[src/rtl/alu_seq_pkg.sv]
// Shared op-codes, FSM encoding and widths for the alu_seq sequential ALU.
// The multiplier states are only reached when ALU_SEQ_MUL_EN is defined.
package alu_seq_pkg;

  localparam int OP_W = 4;

  localparam logic [OP_W-1:0] OP_ADD  = 4'd0;
  localparam logic [OP_W-1:0] OP_SUB  = 4'd1;
  localparam logic [OP_W-1:0] OP_AND  = 4'd2;
  localparam logic [OP_W-1:0] OP_OR   = 4'd3;
  localparam logic [OP_W-1:0] OP_XOR  = 4'd4;
  localparam logic [OP_W-1:0] OP_NOT  = 4'd5;
  localparam logic [OP_W-1:0] OP_PASS = 4'd6;
  localparam logic [OP_W-1:0] OP_SHL  = 4'd7;
  localparam logic [OP_W-1:0] OP_SHR  = 4'd8;
  localparam logic [OP_W-1:0] OP_MUL  = 4'd9;

  typedef enum logic [1:0] {
    ST_IDLE = 2'd0,
    ST_MUL  = 2'd1,
    ST_DONE = 2'd2
  } state_t;

endpackage

[src/rtl/alu_seq_mul.sv]
// Iterative unsigned shift-add multiplier, one partial product per clock.
// The first partial product is folded into the start edge, so the product is final WIDTH edges after start.
module alu_seq_mul
  import alu_seq_pkg::*;
#(
  parameter int WIDTH = 8
) (
  input  logic               clk,
  input  logic               rst,
  input  logic               start,
  input  logic [WIDTH-1:0]   a,
  input  logic [WIDTH-1:0]   b,
  output logic               last,
  output logic               done,
  output logic [2*WIDTH-1:0] prod
);

  localparam int CNT_W = $clog2(WIDTH + 1);
  localparam logic [CNT_W-1:0] CNT_LAST = CNT_W'(WIDTH - 1);
  localparam logic [CNT_W-1:0] CNT_FULL = CNT_W'(WIDTH);

  logic [2*WIDTH-1:0] r_mcand;
  logic [2*WIDTH-1:0] r_prod;
  logic [WIDTH-1:0]   r_mplier;
  logic [CNT_W-1:0]   r_cnt;
  logic               r_busy;
  logic               w_run;

  assign w_run = r_busy && (r_cnt != CNT_FULL);

  always_ff @(posedge clk) begin
    if (rst) begin
      r_busy <= 1'b0;
      r_cnt  <= '0;
    end else if (start) begin
      r_busy <= 1'b1;
      r_cnt  <= CNT_W'(1);
    end else if (w_run) begin
      r_cnt  <= r_cnt + 1'b1;
    end
  end

  // Datapath is not reset: it is always reloaded by start before being observed.
  always_ff @(posedge clk) begin
    if (start) begin
      r_prod   <= b[0] ? {{WIDTH{1'b0}}, a} : '0;
      r_mcand  <= {{(WIDTH-1){1'b0}}, a, 1'b0};
      r_mplier <= {1'b0, b[WIDTH-1:1]};
    end else if (w_run) begin
      r_prod   <= r_prod + (r_mplier[0] ? r_mcand : '0);
      r_mcand  <= r_mcand << 1;
      r_mplier <= r_mplier >> 1;
    end
  end

  assign last = w_run && (r_cnt == CNT_LAST);
  assign done = r_busy && (r_cnt == CNT_FULL);
  assign prod = r_prod;

endmodule

[src/rtl/alu_seq.sv]
// Sequential ALU with accumulator, valid/ready handshakes and registered flags.
// Define ALU_SEQ_MUL_EN to enable the multi-cycle multiply on op 9.
module alu_seq
  import alu_seq_pkg::*;
#(
  parameter int WIDTH = 8
) (
  input  logic             clk,
  input  logic             rst,
  input  logic             in_valid,
  output logic             in_ready,
  input  logic [WIDTH-1:0] a,
  input  logic [WIDTH-1:0] b,
  input  logic [OP_W-1:0]  op,
  input  logic             cin,
  input  logic             use_acc,
  output logic             out_valid,
  input  logic             out_ready,
  output logic [WIDTH-1:0] f,
  output logic             cout,
  output logic             eqv,
  output logic             zero,
  output logic             neg,
  output logic             ovf,
  output logic [WIDTH-1:0] acc
);

  typedef struct packed {
    logic [WIDTH-1:0] f;
    logic             cout;
    logic             ovf;
  } alu_res_t;

  function automatic logic add_ovf(input logic signed [WIDTH-1:0] x,
                                   input logic signed [WIDTH-1:0] y,
                                   input logic signed [WIDTH-1:0] s);
    return (x[WIDTH-1] == y[WIDTH-1]) && (s[WIDTH-1] != x[WIDTH-1]);
  endfunction

  // SUB is computed as x + ~y + cin, so its overflow is the add overflow against ~y.
  function automatic alu_res_t alu_eval(input logic [OP_W-1:0]  opc,
                                        input logic [WIDTH-1:0] x,
                                        input logic [WIDTH-1:0] y,
                                        input logic             ci);
    alu_res_t       r;
    logic [WIDTH:0] s;
    r   = '0;
    r.f = x;
    s   = '0;
    case (opc)
      OP_ADD: begin
        s      = {1'b0, x} + {1'b0, y} + {{WIDTH{1'b0}}, ci};
        r.f    = s[WIDTH-1:0];
        r.cout = s[WIDTH];
        r.ovf  = add_ovf(x, y, s[WIDTH-1:0]);
      end
      OP_SUB: begin
        s      = {1'b0, x} + {1'b0, ~y} + {{WIDTH{1'b0}}, ci};
        r.f    = s[WIDTH-1:0];
        r.cout = s[WIDTH];
        r.ovf  = add_ovf(x, ~y, s[WIDTH-1:0]);
      end
      OP_AND:  r.f = x & y;
      OP_OR:   r.f = x | y;
      OP_XOR:  r.f = x ^ y;
      OP_NOT:  r.f = ~x;
      OP_PASS: r.f = y;
      OP_SHL: begin
        r.f    = {x[WIDTH-2:0], ci};
        r.cout = x[WIDTH-1];
      end
      OP_SHR: begin
        r.f    = {ci, x[WIDTH-1:1]};
        r.cout = x[0];
      end
      default: r.f = x;
    endcase
    return r;
  endfunction

  logic             r_out_valid;
  logic [WIDTH-1:0] r_f;
  logic             r_cout;
  logic             r_eqv;
  logic             r_zero;
  logic             r_neg;
  logic             r_ovf;
  logic [WIDTH-1:0] r_acc;

  logic [WIDTH-1:0] w_a;
  logic             w_idle;
  logic             w_accept;
  alu_res_t         w_res;
  logic             w_load;
  logic [WIDTH-1:0] w_f;
  logic             w_cout;
  logic             w_ovf;
  logic             w_eqv;

  assign w_a      = use_acc ? r_acc : a;
  assign in_ready = !rst && w_idle && (!r_out_valid || out_ready);
  assign w_accept = in_valid && in_ready;
  assign w_res    = alu_eval(op, w_a, b, cin);

`ifdef ALU_SEQ_MUL_EN
  state_t             r_state;
  state_t             w_state_nx;
  logic               w_mul_start;
  logic               w_mul_last;
  logic               w_mul_done;
  logic [2*WIDTH-1:0] w_prod;
  logic               r_eqv_mul;

  always_ff @(posedge clk) begin
    if (rst) begin
      r_state <= ST_IDLE;
    end else begin
      r_state <= w_state_nx;
    end
  end

  always_comb begin
    w_state_nx  = r_state;
    w_mul_start = 1'b0;
    w_load      = 1'b0;
    w_f         = w_res.f;
    w_cout      = w_res.cout;
    w_ovf       = w_res.ovf;
    w_eqv       = (w_a == b);
    case (r_state)
      ST_IDLE: begin
        if (w_accept) begin
          if (op == OP_MUL) begin
            w_mul_start = 1'b1;
            w_state_nx  = ST_MUL;
          end else begin
            w_load = 1'b1;
          end
        end
      end
      ST_MUL: begin
        if (w_mul_last) w_state_nx = ST_DONE;
      end
      ST_DONE: begin
        if (w_mul_done) begin
          w_load     = 1'b1;
          w_f        = w_prod[WIDTH-1:0];
          w_cout     = |w_prod[2*WIDTH-1:WIDTH];
          w_ovf      = 1'b0;
          w_eqv      = r_eqv_mul;
          w_state_nx = ST_IDLE;
        end
      end
      default: w_state_nx = ST_IDLE;
    endcase
  end

  assign w_idle = (r_state == ST_IDLE);

  // eqv belongs to the accept-time operands, which are gone by the time the product is ready.
  always_ff @(posedge clk) begin
    if (w_mul_start) r_eqv_mul <= (w_a == b);
  end

  alu_seq_mul #(
    .WIDTH (WIDTH)
  ) u_mul (
    .clk   (clk),
    .rst   (rst),
    .start (w_mul_start),
    .a     (w_a),
    .b     (b),
    .last  (w_mul_last),
    .done  (w_mul_done),
    .prod  (w_prod)
  );
`else
  assign w_idle = 1'b1;
  assign w_load = w_accept;
  assign w_f    = w_res.f;
  assign w_cout = w_res.cout;
  assign w_ovf  = w_res.ovf;
  assign w_eqv  = (w_a == b);
`endif

  // Stage p1: result, flag and accumulator registers
  always_ff @(posedge clk) begin
    if (rst) begin
      r_out_valid <= 1'b0;
      r_f         <= '0;
      r_cout      <= 1'b0;
      r_eqv       <= 1'b0;
      r_zero      <= 1'b0;
      r_neg       <= 1'b0;
      r_ovf       <= 1'b0;
      r_acc       <= '0;
    end else if (w_load) begin
      r_out_valid <= 1'b1;
      r_f         <= w_f;
      r_cout      <= w_cout;
      r_eqv       <= w_eqv;
      r_zero      <= (w_f == '0);
      r_neg       <= w_f[WIDTH-1];
      r_ovf       <= w_ovf;
      r_acc       <= w_f;
    end else if (out_ready) begin
      r_out_valid <= 1'b0;
    end
  end

  assign out_valid = r_out_valid;
  assign f         = r_f;
  assign cout      = r_cout;
  assign eqv       = r_eqv;
  assign zero      = r_zero;
  assign neg       = r_neg;
  assign ovf       = r_ovf;
  assign acc       = r_acc;

endmodule

[config.mk]
export PLATFORM = ihp-sg13g2
export DESIGN_NAME = alu_seq
export DESIGN_NICKNAME = d
export VERILOG_FILES = /design/src/rtl/alu_seq_pkg.sv /design/src/rtl/alu_seq_mul.sv /design/src/rtl/alu_seq.sv
export SDC_FILE = /design/constraint.sdc
export NUM_CORES = 1
export LEC_CHECK = 0
export ABC_AREA = 1
export BUFFER_PORTS_ARGS = -buffer_cell sg13g2_buf_2
export CORE_MARGIN = 20
export CORE_UTILIZATION = 61
export CTS_BUF_LIST = sg13g2_buf_16
export CTS_CLUSTER_SIZE = 7
export DETAILED_ROUTE_END_ITERATION = 16
export PLACE_DENSITY_LB_ADDON = 0.1
export SLEW_MARGIN = 30
export SYNTH_ARGS = -nofsm -noshare
export SYNTH_HDL_FRONTEND = slang
export SYNTH_SLANG_ARGS = --single-unit
[constraint.sdc]
create_clock -name clk -period 3.46 [get_ports clk]
set_input_delay 0.692 -clock clk [delete_from_list [all_inputs] [get_ports clk]]
set_output_delay 0.692 -clock clk [all_outputs]
set_load 0.005 [all_outputs]
[ihp-sg13g2_excerpts/config.mk]
# From ihp-sg13g2/config.mk (excerpt)
# The design's config.mk overrides what is set with ?=.
export DONT_USE_CELLS += \
sg13g2_lgcp_1 \
sg13g2_sighold \
sg13g2_slgcp_1 \
sg13g2_dfrbp_2
export CORE_MARGIN ?= 17.5
export PLACE_DENSITY ?= 0.65
export MIN_ROUTING_LAYER    ?= Metal2
export MAX_ROUTING_LAYER    ?= Metal5
[ihp-sg13g2_excerpts/tech.lef]
# From ihp-sg13g2/lef/sg13g2_tech.lef (excerpt)
LAYER Metal1
  TYPE ROUTING ;
  DIRECTION HORIZONTAL ;
  PITCH 0.42 ;
  WIDTH 0.16 ;
END Metal1
LAYER Metal2
  TYPE ROUTING ;
  DIRECTION VERTICAL ;
  PITCH 0.48 ;
  WIDTH 0.20 ;
END Metal2
LAYER Metal3
  TYPE ROUTING ;
  DIRECTION HORIZONTAL ;
  PITCH 0.42 ;
  WIDTH 0.20 ;
END Metal3
LAYER Metal4
  TYPE ROUTING ;
  DIRECTION VERTICAL ;
  PITCH 0.48 ;
  WIDTH 0.20 ;
END Metal4
LAYER Metal5
  TYPE ROUTING ;
  DIRECTION HORIZONTAL ;
  PITCH 0.42 ;
  WIDTH 0.20 ;
END Metal5
# From ihp-sg13g2/lef/sg13g2_stdcell.lef (excerpt)
SITE CoreSite
  CLASS CORE ;
  SIZE 0.48 BY 3.78 ;
END CoreSite
[ihp-sg13g2_excerpts/setRC.tcl]
# From ihp-sg13g2/setRC.tcl (excerpt)
# kohm/um and pF/um, for estimates until the routed wires are extracted.
set_layer_rc -layer Metal2 -resistance 2.53519E-03 -capacitance 1.69121E-04
set_layer_rc -layer Metal3 -resistance 1.54329E-03 -capacitance 1.82832E-04
set_layer_rc -layer Metal4 -resistance 6.31424E-04 -capacitance 1.66454E-04
set_layer_rc -layer Metal5 -resistance 6.84051E-04 -capacitance 8.57431E-05
set_wire_rc -signal -resistance 2.07259E-03 -capacitance 1.73072E-04
set_wire_rc -clock -resistance 2.48603E-03 -capacitance 1.44812E-04
[ihp-sg13g2_excerpts/cells.lib]
/* An excerpt, not the whole library; the values are those that the flow read. It holds, for a
   selection of cell families, the type with the most instances after synthesis. It also covers part
   of the worst setup path after synthesis. Delay tables are given for some arcs of that path, cut
   to the rows and columns near its slews and loads. Further tables are examples, with their first
   few index points only. Everything else is left out. */
/* ihp-sg13g2/lib/sg13g2_stdcell_typ_1p20V_25C.lib */
library (sg13g2_stdcell_typ_1p20V_25C) {
  delay_model : table_lookup;
  capacitive_load_unit (1,pf);
  leakage_power_unit : "1pW";
  time_unit : "1ns";
  voltage_unit : "1V";
  input_threshold_pct_fall : 50;
  input_threshold_pct_rise : 50;
  nom_temperature : 25;
  nom_voltage : 1.2;
  output_threshold_pct_fall : 50;
  output_threshold_pct_rise : 50;
  slew_lower_threshold_pct_fall : 20;
  slew_lower_threshold_pct_rise : 20;
  slew_upper_threshold_pct_fall : 80;
  slew_upper_threshold_pct_rise : 80;
  operating_conditions (sg13g2_stdcell_typ_1p20V_25C) {
    process : 1;
    temperature : 25;
    voltage : 1.2;
  }
  power_lut_template (POWER_7x7ds1) {
    variable_1 : input_transition_time;
    variable_2 : total_output_net_capacitance;
  }
  lu_table_template (TIMING_DELAY_7x7ds1) {
    variable_1 : input_net_transition;
    variable_2 : total_output_net_capacitance;
  }
  cell (sg13g2_a21oi_1) {
    area : 9.072;
    pin (Y) {
      direction : "output";
      function : "!((A1*A2)+B1)";
      timing () {
        related_pin : "A1";
        timing_sense : negative_unate;
        timing_type : combinational;
        cell_rise (TIMING_DELAY_7x7ds1) {
          index_1 ("0.0186, 0.0966, 0.174");
          index_2 ("0.001, 0.0234");
          values ( \
            "0.0469102, 0.178703", \
            "0.0726478, 0.211162", \
            "0.0867366, 0.238452" \
          );
        }
      }
    }
    pin (A1) {
      direction : "input";
      capacitance : 0.00301392;
      rise_capacitance : 0.00298592;
      fall_capacitance : 0.00304192;
    }
    pin (A2) {
      direction : "input";
      capacitance : 0.00304949;
      rise_capacitance : 0.00309582;
      fall_capacitance : 0.00300316;
    }
    pin (B1) {
      direction : "input";
      capacitance : 0.00287829;
      rise_capacitance : 0.0029488;
      fall_capacitance : 0.00280779;
    }
  }
  cell (sg13g2_buf_4) {
    area : 14.5152;
    pin (X) {
      direction : "output";
      function : "A";
      timing () {
        related_pin : "A";
        timing_sense : positive_unate;
        timing_type : combinational;
        cell_rise (TIMING_DELAY_7x7ds1) {
          index_1 ("0.0186, 0.0966");
          index_2 ("0.001, 0.0936, 0.156");
          values ( \
            "0.0708627, 0.146472, 0.190494", \
            "0.112562, 0.189354, 0.233147" \
          );
        }
      }
    }
    pin (A) {
      direction : "input";
      capacitance : 0.00370215;
      rise_capacitance : 0.0038592;
      fall_capacitance : 0.00354511;
    }
  }
  cell (sg13g2_inv_1) {
    area : 5.4432;
    cell_leakage_power : 63.0032;
    pin (Y) {
      direction : "output";
      function : "!(A)";
    }
    pin (A) {
      direction : "input";
      capacitance : 0.00286745;
      rise_capacitance : 0.0029192;
      fall_capacitance : 0.00281571;
    }
  }
  cell (sg13g2_inv_2) {
    area : 7.2576;
    pin (Y) {
      direction : "output";
      function : "!(A)";
      timing () {
        related_pin : "A";
        timing_sense : negative_unate;
        timing_type : combinational;
        cell_rise (TIMING_DELAY_7x7ds1) {
          index_1 ("0.0186, 0.0966");
          index_2 ("0.001, 0.0468, 0.078");
          values ( \
            "0.0178818, 0.0843021, 0.127549", \
            "0.0336635, 0.126716, 0.171697" \
          );
        }
      }
    }
    pin (A) {
      direction : "input";
      capacitance : 0.00567488;
      rise_capacitance : 0.0057764;
      fall_capacitance : 0.00557335;
    }
  }
  cell (sg13g2_nand2_1) {
    area : 7.2576;
    cell_leakage_power : 81.2456;
    pin (Y) {
      direction : "output";
      function : "!(A*B)";
      internal_power () {
        related_pin : "B";
        rise_power (POWER_7x7ds1) {
          index_1 ("0.0186, 0.0966");
          index_2 ("0.001, 0.0234, 0.039");
          values ( \
            "0.00191815, 0.00206323, 0.00203896", \
            "0.00176814, 0.00192937, 0.00193448" \
          );
        }
      }
    }
    pin (A) {
      direction : "input";
      capacitance : 0.00288593;
      rise_capacitance : 0.00292764;
      fall_capacitance : 0.00284422;
    }
    pin (B) {
      direction : "input";
      capacitance : 0.00297812;
      rise_capacitance : 0.00309603;
      fall_capacitance : 0.0028602;
    }
  }
  cell (sg13g2_nand3_1) {
    area : 9.072;
    pin (Y) {
      direction : "output";
      function : "!(A*B*C)";
      timing () {
        related_pin : "A";
        timing_sense : negative_unate;
        timing_type : combinational;
        cell_fall (TIMING_DELAY_7x7ds1) {
          index_1 ("0.0186, 0.0966");
          index_2 ("0.001, 0.0234, 0.039");
          values ( \
            "0.0439296, 0.180243, 0.273306", \
            "0.0694206, 0.217081, 0.310674" \
          );
        }
      }
    }
    pin (A) {
      direction : "input";
      capacitance : 0.00287977;
      rise_capacitance : 0.00291574;
      fall_capacitance : 0.0028438;
    }
    pin (B) {
      direction : "input";
      capacitance : 0.00300949;
      rise_capacitance : 0.00311491;
      fall_capacitance : 0.00290407;
    }
    pin (C) {
      direction : "input";
      capacitance : 0.00297917;
      rise_capacitance : 0.00310025;
      fall_capacitance : 0.00285809;
    }
  }
  cell (sg13g2_nor2_1) {
    area : 7.2576;
    cell_leakage_power : 82.9235;
    pin (Y) {
      direction : "output";
      function : "!(A+B)";
    }
    pin (A) {
      direction : "input";
      capacitance : 0.00304068;
      rise_capacitance : 0.00301218;
      fall_capacitance : 0.00306918;
    }
    pin (B) {
      direction : "input";
      capacitance : 0.00291906;
      rise_capacitance : 0.00299277;
      fall_capacitance : 0.00284534;
    }
  }
  cell (sg13g2_nor2b_1) {
    area : 9.072;
    pin (Y) {
      direction : "output";
      function : "!(A+!B_N)";
      timing () {
        related_pin : "B_N";
        timing_sense : positive_unate;
        timing_type : combinational;
        cell_rise (TIMING_DELAY_7x7ds1) {
          index_1 ("0.0186, 0.0966, 0.174");
          index_2 ("0.001, 0.0234");
          values ( \
            "0.0718906, 0.203199", \
            "0.105429, 0.236985", \
            "0.126989, 0.258726" \
          );
        }
      }
    }
    pin (A) {
      direction : "input";
      capacitance : 0.00292348;
      rise_capacitance : 0.00299738;
      fall_capacitance : 0.00284958;
    }
    pin (B_N) {
      direction : "input";
      capacitance : 0.00226593;
      rise_capacitance : 0.00229613;
      fall_capacitance : 0.00223574;
    }
  }
  cell (sg13g2_o21ai_1) {
    area : 9.072;
    pin (Y) {
      direction : "output";
      function : "!((A1+A2)*B1)";
      timing () {
        related_pin : "A1";
        timing_sense : negative_unate;
        timing_type : combinational;
        cell_rise (TIMING_DELAY_7x7ds1) {
          index_1 ("0.0186, 0.0966");
          index_2 ("0.001, 0.0234");
          values ( \
            "0.0668415, 0.223627", \
            "0.0953483, 0.256032" \
          );
        }
      }
    }
    pin (A1) {
      direction : "input";
      capacitance : 0.00337155;
      rise_capacitance : 0.00346418;
      fall_capacitance : 0.00327892;
    }
    pin (A2) {
      direction : "input";
      capacitance : 0.0033406;
      rise_capacitance : 0.00352754;
      fall_capacitance : 0.00315366;
    }
    pin (B1) {
      direction : "input";
      capacitance : 0.00320963;
      rise_capacitance : 0.00329962;
      fall_capacitance : 0.00311964;
    }
  }
  cell (sg13g2_xnor2_1) {
    area : 14.5152;
    pin (Y) {
      direction : "output";
      function : "!(A^B)";
      timing () {
        related_pin : "B";
        timing_sense : non_unate;
        timing_type : combinational;
        cell_rise (TIMING_DELAY_7x7ds1) {
          index_1 ("0.0186, 0.0966, 0.174");
          index_2 ("0.001, 0.0234");
          values ( \
            "0.04714, 0.18021", \
            "0.0754391, 0.216223", \
            "0.0931871, 0.250497" \
          );
        }
      }
    }
    pin (A) {
      direction : "input";
      capacitance : 0.00562179;
      rise_capacitance : 0.00565498;
      fall_capacitance : 0.0055886;
    }
    pin (B) {
      direction : "input";
      capacitance : 0.00508831;
      rise_capacitance : 0.00510961;
      fall_capacitance : 0.00506701;
    }
  }
}
## The excerpt's cells in the synthesized netlist

Instances and area:

| cell | count | area (um^2) |
|---|---|---|
| nand2_1 | 82 | 595.1 |
| inv_1 | 57 | 310.3 |
| nand3_1 | 35 | 317.5 |
| nor2_1 | 32 | 232.2 |
| a21oi_1 | 31 | 281.2 |
| o21ai_1 | 20 | 181.4 |
| nor2b_1 | 6 | 54.4 |
| xnor2_1 | 2 | 29.0 |
| inv_2 | 2 | 14.5 |
| buf_4 | 1 | 14.5 |
| types not in the excerpt (19) | 79 | 1356.9 |
| total | 347 | 3387.2 |

## Cell delays on the worst setup path before layout

No wires, ideal clock.

| start of the path | value |
|---|---|
| kind | input-to-reg |
| input arrival | 0.6920 ns |

Arcs:

| cell | timing arc | transitions | input slew (ns) | fanout | load capacitance (pF) | cell delay (ns) | arrival at the output (ns) |
|---|---|---|---|---|---|---|---|
| buf_8 | A->X | fall->fall | 0.0000 | 10 | 0.0294 | 0.0642 | 0.7562 |
| o21ai_1 | A1->Y | fall->rise | 0.0260 | 1 | 0.0039 | 0.0896 | 0.8457 |
| buf_4 | A->X | rise->rise | 0.0753 | 8 | 0.0252 | 0.1212 | 0.9670 |
| xnor2_1 | B->Y | rise->rise | 0.0441 | 5 | 0.0186 | 0.1626 | 1.1296 |
| nand2_2 | B->Y | rise->fall | 0.1819 | 3 | 0.0086 | 0.0936 | 1.2232 |
| nand3_1 | A->Y | fall->rise | 0.0560 | 2 | 0.0059 | 0.0530 | 1.2761 |
| nand3_1 | A->Y | rise->fall | 0.0522 | 2 | 0.0083 | 0.1012 | 1.3773 |
| nand2_2 | A->Y | fall->rise | 0.0965 | 2 | 0.0092 | 0.0552 | 1.4325 |
| nand2_2 | A->Y | rise->fall | 0.0437 | 4 | 0.0110 | 0.0578 | 1.4903 |
| nor2b_1 | B_N->Y | fall->fall | 0.0518 | 1 | 0.0055 | 0.0841 | 1.5744 |
| nor2b_2 | A->Y | fall->rise | 0.0350 | 1 | 0.0029 | 0.0409 | 1.6154 |
| nand2_1 | A->Y | rise->fall | 0.0335 | 1 | 0.0056 | 0.0544 | 1.6698 |
| inv_2 | A->Y | fall->rise | 0.0463 | 2 | 0.0087 | 0.0362 | 1.7060 |
| nand2_2 | A->Y | rise->fall | 0.0301 | 1 | 0.0031 | 0.0355 | 1.7415 |
| nor2_1 | A->Y | fall->rise | 0.0279 | 1 | 0.0023 | 0.0524 | 1.7939 |
| nor2b_1 | B_N->Y | rise->rise | 0.0439 | 1 | 0.0029 | 0.0940 | 1.8879 |
| nand3_1 | A->Y | rise->fall | 0.0488 | 1 | 0.0030 | 0.0666 | 1.9545 |
| a21oi_1 | A1->Y | fall->rise | 0.0552 | 1 | 0.0014 | 0.0615 | 2.0160 |

| end of the path | value |
|---|---|
| arrival time | 2.0160 ns |
| data required time | 3.3375 ns |
| setup slack | 1.3215 ns |

==> run metrics <==
placer's final routability congestion estimate=0.492; Final setup viols=0; Clock Skews=0.000688 ns; post-synth top area share=0.188; r2r endpoint=neg; vias in the first global route=2,216; CP Launch Type=primary input; share of layout cells above drive strength 1=0.189; min Tclk post-route=2.52 ns; IO Count=49; Power Density=139 nW/um^2; Max Clk Rate=396 MHz; TritonCTS clock tree=built; DR DRC count=0; Final nets=434; Final Hold Fails=0; Pleak=99.8 nW; number of H-tree levels=1; Clock power frac=0.305; final hold slack=0.299 ns; Initial Util=0.638; measured slew at the worst slew-check pin=0.558 ns; type of the worst setup path=primary input to flop; All-Layer GR Usage=0.0883; Core Box Area=5310 um^2; sequential-to-total area share from yosys stat=0.188; area leader, netlist=dfrbpq_1; main area contributors after synthesis=dfrbpq_1, nand2_1, nand3_1; commonest non-fill, non-tap cell in the layout=nand2_1; Post-Route WL=8140 um; post-route ant nets=0; post_cts resized=0; Die ar.=13,100 um^2; critical path's slowest cell=buf_1; cells on worst reg2reg path=18; PortBufs=48; Net Switching=0.152 mW; R2R Path Start=acc[1]; Slew headroom=0.778; crit end category=flop; cells after synthesis=347; part of the power in registers=0.402; setup tns final=0 ns; most used cell, CP=nand2_2; Setup WS post-layout=0.936 ns; switching portion of total power=0.273; Tightest Hold Check Type=flop to flop; die width=115 um; post-CTS setup buffers=0; hold path cells=2; Synth cell types=29; iteration count of the initial detailed-routing pass=4; Syn Area/Cell=9.76 um^2; crit-path cells=buf_2 -> buf_1 -> inv_1 -> nand2_1 -> nand2_2 -> nand2_2 -> nand2_2 -> nand2_1 -> nand2_1 -> nand2_2 -> nand2_2 -> nand2_2 -> nand2_2 -> nand2_2 -> nand3_1 -> nand3_1 -> nand2_1 -> nand2_2 -> nand3_1 -> nand2_1 -> nor2b_1 -> nand3_1 -> a21oi_1; HPWL Detailed=6940 um; largest net degree at the start of global routing=9; Ant. Diodes=0; fin. max-slew vios=0; Synth warnings=1; Well-Tap Cells=0; #FFs+latches synth=13; HP Start=cout; Root Buffer=buf_16; Place WS=0.856 ns; RSZ-0062 raised after global routing=false; initial antenna violation count=0; Area growth, synth to finish=18.0%; Synth Cell Area=3390 um^2; Via Count=2,314; DR WL/cell=20.0 um; Int Pwr=0.405 mW; Vias/cell=5.69; # rows=19; CTS Sinks=13; # hold bufs at CTS=0; CTS clk-pin slew, worst paths=0.02 ns; FF-to-FF setup slack=1.49 ns; critical path required time=3.46 ns; Initial DRC Count=186; logic gate share of total power=0.293; peak supply drop=1080 uV; max-cap violations=0; worst-path fanout max=8; die height=115 um; Num CTS Buffers=3; Power Total=0.557 mW; CP arrival=2.52 ns; global-route wire length before repair=13,300 um; hold path endpoint=cout; worst skew pair latency=0.12 ns; max-fanout violation count=0; fin crit share=0.730; Longest Clk Path Bufs=2; status=finished clean; Critical Path Max Stage Delay=0.14 ns; most frequent cells in the layout=nand2_1, inv_1, buf_2, nand3_1, nor2_1; gr ovfl total=0
flip-flops by register name, indices dropped and copies added, names as in the netlist:
name       cells
cout           1
neg            1
zero           1
eqv            1
out_valid      1
ovf            1
acc            7
critical path, delay by kind of cell:
| kind | cells | cell delay [ns] |
|---|---|---|
| buf+inv | 3 | 0.35 |
| simple gates | 19 | 1.41 |
| compound gates | 1 | 0.07 |
cells in the mapped netlist:
| cell type | n |
|---|---|
| nor2b_2 | 2 |
| and2_1 | 2 |
| nand2b_1 | 3 |
| o21ai_1 | 20 |
| inv_2 | 2 |
| tiehi | 1 |
| nand4_1 | 4 |
| buf_4 | 1 |
| nor2b_1 | 6 |
| nor3_1 | 5 |
| inv_1 | 57 |
| a22oi_1 | 7 |
| a21oi_2 | 1 |
| nand2_1 | 82 |
| buf_8 | 1 |
| nand2b_2 | 1 |
| a21oi_1 | 31 |
| nor3_2 | 3 |
| buf_1 | 10 |
| buf_2 | 1 |
| xnor2_1 | 2 |
| nor4_1 | 1 |
| nor2_2 | 1 |
| a21o_1 | 2 |
| dfrbpq_1 | 13 |
| nor2_1 | 32 |
| nand3_1 | 35 |
| a221oi_1 | 5 |
| nand2_2 | 16 |
power by group through the flow:
stage          clock network, mW  logic [mW]  registers (mW)
6_report                   0.170       0.163           0.224
5_1_grt                    0.178       0.182           0.225
4_1_cts                    0.172       0.162           0.224
3_5_place_dp                   0       0.161           0.226
3_3_place_gp                   0       0.157           0.226
2_1_floorplan                  0       0.109           0.225
worst max path at each step:
stage	start	endpoint	depth (start not counted)
2_1_floorplan	use_acc	zero	18
3_3_place_gp	use_acc	zero	17
3_5_place_dp	use_acc	zero	17
4_1_cts	use_acc	zero	17
5_1_grt	use_acc	zero	20
6_report	use_acc	zero	23
routing by layer:
metal,global-route usage,up-vias,routed length (um)
Metal1,-,1230,-
Metal2,0.233,991,4300
Metal3,0.129,93,3390
Metal4,0.00489,0,457
Metal5,0,-,0
logic make-up (layout without fill, tap and decap cells):
| group | Yosys count | after routing | synth area share |
|---|---|---|---|
| AO/OA/AOI/OAI | 66 | 66 | 0.192 |
| XOR/XNOR | 2 | 2 | 0.00857 |
| buffers and inverters | 72 | 120 | 0.131 |
| flip-flops | 13 | 13 | 0.188 |
| other | 1 | 13 | 0.00214 |
| AND/OR/NAND/NOR | 193 | 193 | 0.478 |
final cells by class:
class                           count  area, um^2
Clock inverter                      1        5.44
Inverter                           59         325
Sequential cell                    13         637
Tie cell                           13        94.3
Multi-Input combinational cell    261        2300
Fill cell                         285        1310
Timing Repair Buffer               57         501
Clock buffer                        3         136
stage by stage:
step           cells  area, um^2  utilization
2_1_floorplan    359        3470            -
3_3_place_gp     403        3860        0.726
3_5_place_dp     403        3860        0.726
4_1_cts          407        4000        0.753
5_1_grt          407        4000        0.753
6_report         407        4000        0.753
(Power assumes the default switching activity.)
